--- config.mk ---
export PLATFORM = asap7
export DESIGN_NAME = sc_transition_sequencer
export DESIGN_NICKNAME = d
export VERILOG_FILES = /design/src/rtl/sc_transition_sequencer_pkg.sv /design/src/rtl/sc_phase_timer.sv /design/src/rtl/sc_transition_sequencer.sv
export SDC_FILE = /design/constraint.sdc
export NUM_CORES = 1
export LEC_CHECK = 0
export ABC_AREA = 0
export BUFFER_PORTS_ARGS = -buffer_cell BUFx3_ASAP7_75t_R
export CORE_MARGIN = 1.5
export CORE_UTILIZATION = 40
export CORNER = BC
export CTS_CLUSTER_SIZE = 8
export DETAILED_ROUTE_END_ITERATION = 6
export PLACE_DENSITY_LB_ADDON = 0.3
export SYNTH_ARGS = -nofsm -noshare
export SYNTH_HDL_FRONTEND = slang
export SYNTH_SLANG_ARGS = --single-unit
--- constraint.sdc ---
# times in ps, capacitances in fF
create_clock -name SC_TRANSEQ_CLOCK_50 -period 472 [get_ports SC_TRANSEQ_CLOCK_50]
set_input_delay 70.8 -clock SC_TRANSEQ_CLOCK_50 [delete_from_list [all_inputs] [get_ports SC_TRANSEQ_CLOCK_50]]
set_output_delay 70.8 -clock SC_TRANSEQ_CLOCK_50 [all_outputs]
set_load 1 [all_outputs]
--- src/rtl/sc_transition_sequencer_pkg.sv ---
// ---------------------------------------------------------------------------
// sc_transition_sequencer_pkg
// Shared definitions for the level-transition sequencer and the level/video
// blocks that decode its phase output.
//   sc_phase_e     : sequencer state encoding (also driven out on phase_OutBUS)
//   LEVEL_COUNT    : number of game levels; the level counter wraps at this
//   sc_next_level  : level + 1 modulo LEVEL_COUNT
// ---------------------------------------------------------------------------
package sc_transition_sequencer_pkg;

  localparam int LEVEL_COUNT = 4;

  typedef enum logic [2:0] {
    ST_IDLE   = 3'd0,
    ST_BLANK  = 3'd1,
    ST_SCROLL = 3'd2,
    ST_LOAD   = 3'd3,
    ST_DONE   = 3'd4
  } sc_phase_e;

  // Widened by one bit so the increment of the top level cannot silently
  // truncate before the wrap comparison.
  function automatic logic [1:0] sc_next_level(input logic [1:0] level);
    logic [2:0] level_inc;
    level_inc = {1'b0, level} + 3'd1;
    if (int'(level_inc) >= LEVEL_COUNT) begin
      return 2'd0;
    end
    return level_inc[1:0];
  endfunction

endpackage

--- src/rtl/sc_phase_timer.sv ---
// ---------------------------------------------------------------------------
// sc_phase_timer
// Free-standing phase timer for the transition sequencer. Counts from 0 up to
// all-ones and stops there; the owner clears it to start a new phase.
// Ports:
//   SC_PHTIMER_CLOCK_50     in   system clock, rising edge
//   SC_PHTIMER_RESET_InLow  in   asynchronous active-low reset
//   enable                  in   count up by one this edge
//   clear                   in   force count to zero (wins over enable)
//   eoc_OutLow              out  low while count is all-ones (end of count)
// ---------------------------------------------------------------------------
module sc_phase_timer #(
  parameter int COUNTER_DATAWIDTH_BUS = 27
) (
  input  logic SC_PHTIMER_CLOCK_50,
  input  logic SC_PHTIMER_RESET_InLow,
  input  logic enable,
  input  logic clear,
  output logic eoc_OutLow
);

  logic [COUNTER_DATAWIDTH_BUS-1:0] count;

  always_ff @(posedge SC_PHTIMER_CLOCK_50 or negedge SC_PHTIMER_RESET_InLow) begin
    if (!SC_PHTIMER_RESET_InLow) begin
      count <= '0;
    end else if (clear) begin
      count <= '0;
    end else if (enable) begin
      count <= count + 1'b1;
    end
  end

  assign eoc_OutLow = ~(&count);

endmodule

--- src/rtl/sc_transition_sequencer.sv ---
// ---------------------------------------------------------------------------
// sc_transition_sequencer
// Sequences a level change: blank the screen, scroll the road in, load the
// next level number, then pulse done. BLANK and SCROLL each last
// 2^COUNTER_DATAWIDTH_BUS clocks of un-paused time.
// Ports:
//   SC_TRANSEQ_CLOCK_50          in   system clock, rising edge
//   SC_TRANSEQ_RESET_InLow       in   asynchronous active-low reset
//   SC_TRANSEQ_start_InLow       in   level-transition request (level)
//   SC_TRANSEQ_pause_InLow       in   freezes timed phases while low
//   SC_TRANSEQ_level_InBUS       in   current game level
//   SC_TRANSEQ_busy_OutLow       out  low whenever not IDLE
//   SC_TRANSEQ_blank_OutLow      out  low in BLANK
//   SC_TRANSEQ_scroll_OutLow     out  low in SCROLL
//   SC_TRANSEQ_done_OutLow       out  low for the single DONE cycle
//   SC_TRANSEQ_levelnext_OutBUS  out  registered next level
//   SC_TRANSEQ_phase_OutBUS      out  current state encoding
// ---------------------------------------------------------------------------
module sc_transition_sequencer
  import sc_transition_sequencer_pkg::*;
#(
  parameter int COUNTER_DATAWIDTH_BUS = 27
) (
  input  logic       SC_TRANSEQ_CLOCK_50,
  input  logic       SC_TRANSEQ_RESET_InLow,
  input  logic       SC_TRANSEQ_start_InLow,
  input  logic       SC_TRANSEQ_pause_InLow,
  input  logic [1:0] SC_TRANSEQ_level_InBUS,
  output logic       SC_TRANSEQ_busy_OutLow,
  output logic       SC_TRANSEQ_blank_OutLow,
  output logic       SC_TRANSEQ_scroll_OutLow,
  output logic       SC_TRANSEQ_done_OutLow,
  output logic [1:0] SC_TRANSEQ_levelnext_OutBUS,
  output logic [2:0] SC_TRANSEQ_phase_OutBUS
);

  sc_phase_e state;
  sc_phase_e state_next;
  logic      timed_phase;
  logic      timer_enable;
  logic      timer_clear;
  logic      timer_eoc_OutLow;
  logic      timer_eoc;
  logic      phase_exit;
  logic [1:0] level_next_reg;

  assign timed_phase = (state == ST_BLANK) || (state == ST_SCROLL);
  assign timer_eoc   = ~timer_eoc_OutLow;

  // Pause wins over end-of-count: the phase only exits on an edge where the
  // timer is saturated and pause is released, so a paused timer sits at
  // all-ones with eoc still active.
  assign phase_exit   = timed_phase && timer_eoc && SC_TRANSEQ_pause_InLow;
  assign timer_enable = timed_phase && SC_TRANSEQ_pause_InLow && !timer_eoc;
  assign timer_clear  = !timed_phase || phase_exit;

  sc_phase_timer #(
    .COUNTER_DATAWIDTH_BUS(COUNTER_DATAWIDTH_BUS)
  ) u_phase_timer (
    .SC_PHTIMER_CLOCK_50   (SC_TRANSEQ_CLOCK_50),
    .SC_PHTIMER_RESET_InLow(SC_TRANSEQ_RESET_InLow),
    .enable                (timer_enable),
    .clear                 (timer_clear),
    .eoc_OutLow            (timer_eoc_OutLow)
  );

  always_ff @(posedge SC_TRANSEQ_CLOCK_50 or negedge SC_TRANSEQ_RESET_InLow) begin
    if (!SC_TRANSEQ_RESET_InLow) begin
      state <= ST_IDLE;
    end else begin
      state <= state_next;
    end
  end

  // Start is level-sensitive: a request still held low when DONE returns to
  // IDLE launches another transition one cycle later.
  always_comb begin
    state_next = state;
    case (state)
      ST_IDLE: begin
        if (!SC_TRANSEQ_start_InLow) begin
          state_next = ST_BLANK;
        end
      end
      ST_BLANK: begin
        if (phase_exit) begin
          state_next = ST_SCROLL;
        end
      end
      ST_SCROLL: begin
        if (phase_exit) begin
          state_next = ST_LOAD;
        end
      end
      ST_LOAD: state_next = ST_DONE;
      ST_DONE: state_next = ST_IDLE;
      default: state_next = ST_IDLE;
    endcase
  end

  always_ff @(posedge SC_TRANSEQ_CLOCK_50 or negedge SC_TRANSEQ_RESET_InLow) begin
    if (!SC_TRANSEQ_RESET_InLow) begin
      level_next_reg <= 2'd0;
    end else if (state == ST_LOAD) begin
      level_next_reg <= sc_next_level(SC_TRANSEQ_level_InBUS);
    end
  end

  assign SC_TRANSEQ_busy_OutLow      = (state == ST_IDLE);
  assign SC_TRANSEQ_blank_OutLow     = (state != ST_BLANK);
  assign SC_TRANSEQ_scroll_OutLow    = (state != ST_SCROLL);
  assign SC_TRANSEQ_done_OutLow      = (state != ST_DONE);
  assign SC_TRANSEQ_levelnext_OutBUS = level_next_reg;
  assign SC_TRANSEQ_phase_OutBUS     = state;

endmodule

Word-level counts from Yosys, hierarchy flattened
Cells that the tools add are included.
{"block": "classes", "addsub": 2, "magnitude_cmp": 1, "eq_ne": 9, "mux": 10, "n_reduce_logical": 12}
{"cell": "27-bit two-way mux", "n": 2}
{"cell": "27-bit by 1-bit adder with 27-bit output, second input constant", "n": 1}
{"cell": "27-bit AND reduction", "n": 1}
{"cell": "3-bit one-hot mux with 4 select lines", "n": 1}
{"cell": "3-bit two-way mux", "n": 3}
{"cell": "3-bit by 2-bit equality test with 1-bit output, second input constant", "n": 2}
{"cell": "2-bit inequality test, second input constant", "n": 3}
{"cell": "1-bit logical AND", "n": 4}
{"cell": "2-bit two-way mux", "n": 2}
{"cell": "2-bit by 1-bit adder with 3-bit output, second input constant", "n": 1}
{"cell": "3-bit by 1-bit equality test with 1-bit output, second input constant", "n": 1}
{"cell": "3-bit greater-or-equal comparator, second input constant", "n": 1}
{"cell": "3-bit zero test", "n": 1}
{"cell": "3-bit by 1-bit inequality test with 1-bit output, second input constant", "n": 1}
{"cell": "3-bit by 2-bit inequality test with 1-bit output, second input constant", "n": 1}
{"cell": "3-bit inequality test, second input constant", "n": 1}
{"cell": "3-bit AND reduction", "n": 1}
{"cell": "1-bit zero test", "n": 2}
{"cell": "1-bit logical OR", "n": 2}
{"cell": "1-bit two-way mux", "n": 2}
{"cell": "2-bit nonzero test", "n": 1}
{"block": "totals", "reg_bits": 32, "in_bits": 6, "output_inout_bits": 9, "wordCells": 37}

Logic depth before layout (Yosys ltp)
Gate-level depths: netlist of the first run.
{"block": "logic_depth", "ltp_word": 6, "depth_mapped": 7, "ltp_nobuf": 5}

By module
Synthesis of the first run repeated with hierarchy kept, for this count alone.
{"block": "unflattened", "hier_cells": 200, "area_unflattened_um2": 28.868}
{"module": "sc_phase_timer", "instances": 1, "cells_each": 163, "area_per_inst_um2": 23.765, "seq_area_each_um2": 10.235}
{"module": "sc_transition_sequencer", "instances": 1, "cells_each": 37, "area_per_inst_um2": 5.103, "seq_area_each_um2": 1.895}

Worst setup path after synthesis of the first run
No wires, ideal clock.
{"block": "synth_timing", "path_type": "register -> register", "from": "register u_phase_timer.count[4]", "to": "register u_phase_timer.count[22]", "setup_ps": 14.8, "arrival_time_ps": 220.0, "required_ps": 457.2, "setup_slack_ps": 237.2, "path_stages_with_launch": 8, "path_buffers": 2, "synth_period_minus_slack_ps": 234.8, "path_cell_list": "DFFASRHQNx1 > OR4x1 > OR5x1 > OR3x1 > BUFx3 > BUFx2 > OAI21x1 > OA211x2"}
{"block": "synth_between", "elab_chain_len": 5, "elab_cells_between_ends": 10, "cone_classes": "add/sub: 1; mux: 2; reduce/logical: 7"}
{"item": "from (decl)", "line_no": "sc_phase_timer.sv:22", "text": "logic [COUNTER_DATAWIDTH_BUS-1:0] count;"}
{"item": "from (signal assigned)", "line_no": "sc_phase_timer.sv:30", "text": "count <= count + 1'b1;"}
{"item": "branches (longest 5 deep; another with 27-bit by 1-bit adder with 27-bit output)"}
Parallel ways; which one is timed is not known. The select of a mux whose other input is x is not followed.
A chain may end at the register's enable or synchronous reset.

Worst setup path in the final report of the first run
{"block": "layout_timing", "from": "register u_phase_timer.count[4]", "to": "register u_phase_timer.count[18]"}
The elaborated chain is that of the path after synthesis.

==> results_dict.tcl, run 1 <==
set metrics [dict create \
    cp-end-kind "flop" \
    skew_ps 3.346 \
    clk_pin_slew_worst_paths_ps 21 \
    synth_comb_area_leader "simple AND/OR/NAND/NOR gates" \
    die-area_sq_um 115.7 \
    avgSynthCellArea_sq_um 0.1584 \
    cap_violations 0 \
    relSlewSlack 0.6937 \
    pwr-share-clk 0.230 \
    grt_usage 0.04166 \
    max_slew.worst_pin.slew_ps 98.01 \
    gp_congestion 0.5273 \
    cts_max_level 2 \
    drc 0 \
    p_switching_w 0.0001057 \
    synth_cell_types 22 \
    wl_m2_microns 143 \
    hpwl_microns 260.8 \
    layout.nets 204 \
    ir_drop_mv 2.381 \
    clock_path_buffers 2 \
    switching_share 0.3948 \
    min_period_ps 265.6 \
    grt_pass1_wl_microns 612 \
    dp_slack_ps 209.3 \
    fin_ws_ps 206.4 \
    critPathLaunchType "flop" \
    rows 28 \
    totalWireLength_microns 359 \
    cellInternalPower_w 0.0001620 \
    period_share 0.5627 \
    cts_tree "done" \
    core-area_sq_um 58.38 \
    synth-xor-area-share 0.05330 \
    fmax_ghz 3.765 \
    hold_buffers 0 \
    clock_latency_ps 37 \
    die_h_microns 10.76 \
    setup.worst_path.end "u_phase_timer.count[18]" \
    netlist.area_leader.share 0.5039 \
    start_util 0.4123 \
    synth-seq-area-share 0.5039 \
    leakage_nw 12.61 \
    wl_m3_microns 176 \
    p_seq_frac 0.347 \
    combPwrFrac 0.423 \
    holdWs_ps 38.73 \
    hold_violations 0 \
    drt_iter0_drc 33 \
    routed_via_density 6.110 \
    crit_fanout 16 \
    reg2reg_slack_ps 206 \
    ant_nets 0 \
    min_path_type "in2async" \
    postCtsSetupBuffers 0 \
    arrival_ps 289 \
    r2r_end "u_phase_timer.count[18]" \
    timing.setup.critical_path_class "reg2reg" \
    num_vias 1558 \
    outcome "finished clean" \
    grt_setup_unrepaired "false" \
    yosysWarnings 1 \
    setup_violations 0 \
    num_io_pins 15 \
    utilization 0.4850 \
    powerDensity_nw_per_um2 9456 \
    grt_pass1_vias 1388 \
    cts_inserted_buffers 5 \
    slew_viol_final 0 \
    final_layout_size_suffix_gt1_frac 0.3015 \
    crit_start "u_phase_timer.count[4]" \
    cts_root_buf "BUFx2" \
    first_pass_iters 3 \
    grt_max_degree 33 \
    chipWidth_microns 10.76 \
    syn_to_final_growth_pct 17.62 \
    finalSetupTns_ps 0 \
    syn_inst 152 \
    synthAdderAreaFrac 0 \
    synth_seq_cells 32 \
    grt-ovfl-total 0 \
    synth_compound_area_frac 0.1308 \
    wl_per_cell_microns 1.408 \
    yosys-top-cells-area "DFFASRHQNx1 (50%), OAI21x1 (6.3%), AND3x1 (6.2%)" \
    synth-simple-area-share 0.2629 \
    diodes 0 \
    cp.required_ps 495 \
    r2r_start "u_phase_timer.count[4]" \
    rr_worst_depth 5 \
    wl_m4_microns 20 \
    clock-sinks 32 \
    cts.repair.resized 0 \
    synth_area_sq_um 24.07 \
    netlist.top_cell.by_area "DFFASRHQNx1" \
    io_buffers 14 \
]
[routing by layer]
metal | part of all wire | vias up | track usage
M7 | 0 | - | 0
M6 | 0 | 0 | 0
M5 | 0.050 | 0 | 0.02177
M4 | 0.056 | 21 | 0.01283
M3 | 0.49 | 62 | 0.07701
M2 | 0.40 | 879 | 0.09360
M1 | - | 596 | -
[cell usage in the layout, fill, tap and decap left out, drive strengths merged]
| master | Yosys | layout |
|---|---|---|
| AO21 | 2 | 2 |
| OR2 | 7 | 7 |
| OA21 | 4 | 4 |
| OAI21 | 13 | 13 |
| XOR2 | 8 | 8 |
| BUF | 6 | 22 |
| OR4 | 12 | 12 |
| OR5 | 3 | 3 |
| NOR3 | 2 | 2 |
| AND3 | 17 | 17 |
| NAND2 | 9 | 9 |
| OA211 | 9 | 9 |
| OR3 | 10 | 10 |
| TIEHI | 1 | 32 |
| DFFASRHQN | 32 | 32 |
| AND2 | 6 | 6 |
| INV | 11 | 11 |
[area by class of cell]
class | count | area, sq um
inverters | 11 | 0.4811
repair buffers | 14 | 1.225
well taps | 56 | 1.633
multi-input cells | 102 | 10.76
fillers | 300 | 30.06
tie cells | 32 | 1.400
flip-flops and latches | 32 | 12.13
clock buffers | 8 | 0.6853
[through the flow]
step | instances | power [W] | instance area [sq um]
3_3_place_gp | 247 | 0.0002091 | 27.63
6_report | 255 | 0.0002677 | 28.31
3_5_place_dp | 247 | 0.0002089 | 27.63
2_1_floorplan | 183 | 0.0001951 | 25.43
5_1_grt | 255 | 0.0002782 | 28.31
4_1_cts | 255 | 0.0002702 | 28.31
[cell usage after synthesis]
library cell  number
OR2x4              1
OA21x2             4
BUFx3              2
INVx1             11
OR5x1              3
DFFASRHQNx1       32
OR4x2              4
BUFx12f            1
OR3x1             10
AND2x4             1
AND2x2             5
AND3x1            17
OR4x1              8
BUFx2              3
OAI21x1           13
XOR2x2             8
OR2x2              6
NOR3x1             2
AO21x1             2
TIEHIx1            1
NAND2x1            9
OA211x2            9
[critical path, stage by stage, from the launching register on]
cell	delay, ps
DFFASRHQNx1	53
OR4x1	35
OR5x1	47
OR3x1	60
XOR2x2	38
AND2x2	14
[power groups by stage]
| stage | combinational [W] | clock (W) | sequential, W |
|---|---|---|---|
| after global routing | 0.000119 | 0.0000655 | 0.0000939 |
| after detailed placement | 0.000114 | 0 | 0.0000949 |
| after global placement | 0.000114 | 0 | 0.0000950 |
| after CTS | 0.000114 | 0.0000631 | 0.0000927 |
| final | 0.000113 | 0.0000615 | 0.0000929 |
| after floorplan | 0.000104 | 0 | 0.0000908 |
[sequential cells by signal, summed over array words and instances, names as in the netlist]
name and flops:
SC_TRANSEQ_levelnext_OutBUS 2, SC_TRANSEQ_phase_OutBUS 3, u_phase_timer.count 27
[cell families after synthesis]
logic type / Yosys count
other: 1
buffers and inverters: 17
and+or+nand+nor: 66
xor gates and xnor gates: 8
DFF: 32
AOI/OAI and AO/OA: 28
[how the worst min path moves through the flow]
stage               slack (ps)                            from  cells after the start                        endpoint
floorplan                   47         u_phase_timer.count[17]                      2         u_phase_timer.count[17]
global placement            48         u_phase_timer.count[17]                      2         u_phase_timer.count[17]
detailed placement          49  SC_TRANSEQ_levelnext_OutBUS[1]                      2  SC_TRANSEQ_levelnext_OutBUS[1]
CTS                         40          SC_TRANSEQ_RESET_InLow                      1          u_phase_timer.count[4]
global route                39          SC_TRANSEQ_RESET_InLow                      1          u_phase_timer.count[3]
finish                      39          SC_TRANSEQ_RESET_InLow                      1          u_phase_timer.count[4]
No activity file was read; power rests on OpenSTA's default activity.
==> run 2, diff against run 1 <==
==> constraint.sdc (replaced) <==
# times in ps, capacitances in fF
create_clock -name SC_TRANSEQ_CLOCK_50 -period 267 [get_ports SC_TRANSEQ_CLOCK_50]
set_input_delay 40.05 -clock SC_TRANSEQ_CLOCK_50 [delete_from_list [all_inputs] [get_ports SC_TRANSEQ_CLOCK_50]]
set_output_delay 40.05 -clock SC_TRANSEQ_CLOCK_50 [all_outputs]
set_load 1 [all_outputs]
==> run 2 against run 1 <==
Sequential power increased by 72%. Count of clock-buffer cells in the layout unchanged. Worst setup slack got worse by 190 ps. Total power increased by 80%. Critical endpoint is now u_phase_timer.count[22].
==> results_dict.tcl, run 2 (synthesis results as in run 1) <==
set metrics [dict create \
    final_area_sq_um 28.66 \
    cts_root_buf "BUFx2" \
    cts.repair.resized 0 \
    min_period_ps 249.1 \
    slew_viol_final 0 \
    path_common_cell "OR5x1" \
    wl_m4_microns 25 \
    cts_max_level 2 \
    io_buffers 14 \
    wl_per_cell_microns 1.421 \
    period_share 0.9330 \
    drt_iter0_drc 52 \
    die-area_sq_um 115.7 \
    cts_inserted_buffers 5 \
    ant_nets 0 \
    syn_to_final_growth_pct 19.08 \
    core-area_sq_um 58.38 \
    num_vias 1540 \
    layout.nets 208 \
    combPwrFrac 0.440 \
    finalSetupTns_ps 0 \
    grt_max_degree 33 \
    grt_setup_unrepaired "false" \
    clock_latency_ps 37 \
    clk_pin_slew_worst_paths_ps 22 \
    clock_path_buffers 2 \
    totalWireLength_microns 368 \
    skew_ps 3.160 \
    cts_tree "done" \
    fmax_ghz 4.014 \
    crit_chain "OR4x1 -> OR5x1 -> OR5x1 -> AND2x4 -> OA211x2" \
    ir_drop_mv 5.770 \
    dpl_cell_area_sq_um 27.98 \
    grt_pass1_vias 1472 \
    p_switching_w 0.0001907 \
    leakage_nw 13.10 \
    first_pass_iters 4 \
    grt-ovfl-total 0 \
    timing.setup.critical_path_class "reg2reg" \
    grt_pass1_wl_microns 655 \
    final_cell_mix "DFFASRHQNx1 (32), TIEHIx1 (32), BUFx3 (18)" \
    utilization 0.4910 \
    cellInternalPower_w 0.0002924 \
    hold_violations 0 \
    largest_reg_flops 27 \
    switching_share 0.3947 \
    start_util 0.4123 \
    clock-sinks 32 \
    critPathLaunchType "flop" \
    crit_slowest_cell "DFFASRHQNx1" \
    pwr-share-clk 0.228 \
    cp-end-kind "flop" \
    hpwl_microns 264.2 \
    grt_usage 0.04429 \
    gp_congestion 0.5138 \
    powerDensity_nw_per_um2 16850 \
    p_seq_frac 0.331 \
    regMostFlops "u_phase_timer.count" \
    num_io_pins 15 \
    arrival_ps 282 \
    cp.required_ps 300 \
    wl_m2_microns 149 \
    wl_m3_microns 178 \
    final_layout_size_suffix_gt1_frac 0.3153 \
    setup_violations 0 \
    postCtsSetupBuffers 0 \
    chipWidth_microns 10.76 \
    rows 28 \
    slowest_delay_ps 53 \
    hold_buffers 0 \
    outcome "finished clean" \
    cap_violations 0 \
    min_path_type "in2async" \
    routed_via_density 5.946 \
    drc 0 \
    crit_fanout 25 \
    max_slew.worst_pin.slew_ps 73.25 \
    die_h_microns 10.76 \
    relSlewSlack 0.7711 \
    diodes 0 \
]
run 2: changes by cell type in the layout (fill, tap and decap cells not counted), sizes merged:
cell,before,now
BUF,22,26
run 2: through the flow:
| step | total power (W) | setup slack [ps] | cells | hold slack (ps) |
|---|---|---|---|---|
| 5_1_grt | 0.0005034 | 9.338 | 259 | 5.866 |
| 4_1_cts | 0.0004874 | 18.59 | 259 | 8.216 |
| 3_5_place_dp | 0.0003790 | 22.81 | 251 | 48.69 |
| 6_report | 0.0004831 | 17.88 | 259 | 7.538 |
| 3_3_place_gp | 0.0003780 | 24.68 | 251 | 48.80 |
| 2_1_floorplan | 0.0003449 | 32.20 | 183 | 23.15 |
run 2: layout make-up:
| type | instances | area (sq um) |
|---|---|---|
| clock buffer | 8 | 0.6853 |
| fill | 313 | 29.71 |
| inverter | 11 | 0.4811 |
| multi-input combinational | 102 | 10.76 |
| sequential | 32 | 12.13 |
| tap | 56 | 1.633 |
| tie | 32 | 1.400 |
| timing repair buffer | 18 | 1.575 |
run 2: final timing paths:
kind | startpoint | to | slack, ps | depth (start not counted)
max | u_phase_timer.count[2] | u_phase_timer.count[22] | 18 | 5
min | SC_TRANSEQ_RESET_InLow | u_phase_timer.count[2] | 8 | 1
max reg2reg | u_phase_timer.count[2] | u_phase_timer.count[22] | 18 | 5
min reg2reg | u_phase_timer.count[17] | u_phase_timer.count[17] | 49 | 2
max in group asynchronous | SC_TRANSEQ_RESET_InLow | SC_TRANSEQ_levelnext_OutBUS[0] | 240 | 1
min in group SC_TRANSEQ_CLOCK_50 | SC_TRANSEQ_level_InBUS[0] | SC_TRANSEQ_levelnext_OutBUS[0] | 17 | 3
run 2: worst max-delay path, delay by kind of cell (launching register included):
kind             cells  cell delay, ps
AND/OR/NAND/NOR      4             155
AO/OA/AOI/OAI        1              34
flip-flops           1              53
run 2: routing by layer:
metal	vias up	part of all wire	track usage
M7	-	0	0
M6	0	0	0
M5	0	0.041	0.02030
M4	20	0.068	0.01604
M3	74	0.48	0.08192
M2	842	0.40	0.09974
M1	604	-	-
run 2: power by group through the flow:
stage	sequential (W)	clock, W	combinational [W]
2_1_floorplan	0.000161	0	0.000184
3_3_place_gp	0.000164	0	0.000214
3_5_place_dp	0.000164	0	0.000215
4_1_cts	0.000160	0.000112	0.000215
5_1_grt	0.000162	0.000117	0.000225
6_report	0.000160	0.000110	0.000213
==> run 3, diff against run 2 <==
--- a/config.mk
+++ b/config.mk
@@ -7,6 +7,7 @@
 export LEC_CHECK = 0
 export ABC_AREA = 0
 export BUFFER_PORTS_ARGS = -buffer_cell BUFx3_ASAP7_75t_R
+export CORE_ASPECT_RATIO = 0.8
 export CORE_MARGIN = 1.5
 export CORE_UTILIZATION = 40
 export CORNER = BC
==> run 3 against run 2 <==
Die area rose by 0.25%. Utilization increased by 0.22 points. First-iteration DRC count grew 3.8%. Wire length rose by 4.1%. Sequential share of layout area is 0.15 points lower. Sequential power down 3%. Clock skew rose by 0.69 ps. Register-to-register slack about the same. Count of clock-buffer cells in the layout is 1 lower. Worst setup slack lost 0.30 ps. Critical path depth stayed put. Critical endpoint is now u_phase_timer.count[19]. Highest routed layer unchanged.
==> results_dict.tcl, run 3 (synthesis results as in run 1) <==
set metrics [dict create \
    fill_cells 318 \
    cp.required_ps 300 \
    finalSetupTns_ps 0 \
    grt_setup_unrepaired "false" \
    grt_usage 0.04318 \
    fmax_ghz 4.009 \
    final_layout_size_suffix_gt1_frac 0.3220 \
    die-area_sq_um 116.0 \
    wl_m2_microns 158 \
    cts_tree "done" \
    cp-end-kind "flop" \
    crit_start "u_phase_timer.count[2]" \
    num_io_pins 15 \
    start_util 0.4128 \
    clock-sinks 32 \
    leakage_nw 13.50 \
    grt_pass1_wl_microns 653 \
    r2r_start "u_phase_timer.count[2]" \
    grt_pass1_vias 1482 \
    chipWidth_microns 11.67 \
    holdWs_ps 6.474 \
    grt_max_degree 33 \
    hold_violations 0 \
    ant_nets 0 \
    core-area_sq_um 58.32 \
    outcome "finished clean" \
    wl_m3_microns 191 \
    min_path_type "in2async" \
    drc 0 \
    arrival_ps 282 \
    diodes 0 \
    reg2reg_slack_ps 18 \
    relSlewSlack 0.7588 \
    gp_congestion 0.5109 \
    grt-ovfl-total 0 \
    timing.setup.critical_path_class "reg2reg" \
    critPathLaunchType "flop" \
    syn_to_final_growth_pct 19.50 \
    slew_viol_final 0 \
    largest_reg_flops 27 \
    io_buffers 14 \
    rows 25 \
    clock_path_buffers 2 \
    setup_violations 0 \
    clk_pin_slew_worst_paths_ps 23 \
    cts_max_level 2 \
    layout.nets 210 \
    period_share 0.9342 \
    min_period_ps 249.4 \
    die_h_microns 9.938 \
    skew_ps 3.849 \
    wl_m4_microns 22 \
    rr_worst_depth 5 \
    drt_iter0_drc 54 \
    powerDensity_nw_per_um2 17390 \
    crit_fanout 25 \
    cts.repair.resized 0 \
    regMostFlops "u_phase_timer.count" \
    r2r_end "u_phase_timer.count[19]" \
    first_pass_iters 4 \
    wl_per_cell_microns 1.502 \
    hold_buffers 0 \
    clock_latency_ps 37 \
    hpwl_microns 277.1 \
    cap_violations 0 \
    final_cell_mix "DFFASRHQNx1 (32), TIEHIx1 (32), BUFx3 (20)" \
    num_vias 1570 \
    cts_root_buf "BUFx2" \
    max_slew.worst_pin.slew_ps 77.18 \
    postCtsSetupBuffers 0 \
    ir_drop_mv 4.309 \
    totalWireLength_microns 383 \
    routed_via_density 6.157 \
    cts_inserted_buffers 5 \
    power_w 0.0005003 \
]
-- run 3: cell types whose count changed in the layout (fill, tap and decap cells not counted), sizes merged --
cell / change
BUF: +1
INV: +1
-- run 3: layer usage --
metal  part of all wire  vias up  GRT usage
M3                 0.50       64    0.08356
M7                    0        -          0
M2                 0.41      877    0.09681
M4                0.057       21    0.01657
M1                    -      608          -
M5                0.029        0    0.01330
M6                    0        0          0
-- run 3: metrics by stage --
step           instance area [sq um]    util  instances  setup slack [ps]
2_1_floorplan                  25.43       -        183             32.20
3_3_place_gp                   27.98  0.4798        247             22.82
3_5_place_dp                   27.98  0.4798        247             22.16
4_1_cts                        28.77  0.4933        255             17.70
5_1_grt                        28.77  0.4933        255             8.945
6_report                       28.77  0.4933        255             17.57
-- run 3: critical path: stages (launching register included) --
cell	delay, ps
DFFASRHQNx1	53
OR4x1	33
OR5x1	48
OR5x1	46
AND2x4	29
OA211x2	33
-- run 3: area by class of cell --
cell class / instances / area (sq um) / share of cell area
Sequential cell: 32 / 12.13 / 0.4217
Multi-Input combinational cell: 102 / 10.76 / 0.3740
Timing Repair Buffer: 20 / 1.750 / 0.06082
Tap cell: 50 / 1.458 / 0.05068
Tie cell: 32 / 1.400 / 0.04866
Clock buffer: 7 / 0.7144 / 0.02484
Inverter: 11 / 0.4811 / 0.01673
Clock inverter: 1 / 0.07290 / 0.002534
-- run 3: worst max path at each step --
stage	slack, ps	to	depth (start not counted)
after floorplan	32	u_phase_timer.count[22]	7
after global placement	23	u_phase_timer.count[24]	5
after detailed placement	22	u_phase_timer.count[19]	5
after CTS	18	u_phase_timer.count[19]	5
after global routing	9	u_phase_timer.count[19]	5
final	18	u_phase_timer.count[19]	5
-- run 3: where the power goes --
| group | switching [W] | internal, W | leakage, nW |
|---|---|---|---|
| logic | 0.000116 | 0.000105 | 9.66 |
| clock network | 0.0000629 | 0.0000607 | 0.571 |
| registers | 0.0000168 | 0.000139 | 3.27 |
| total | 0.000196 | 0.000305 | 13.5 |
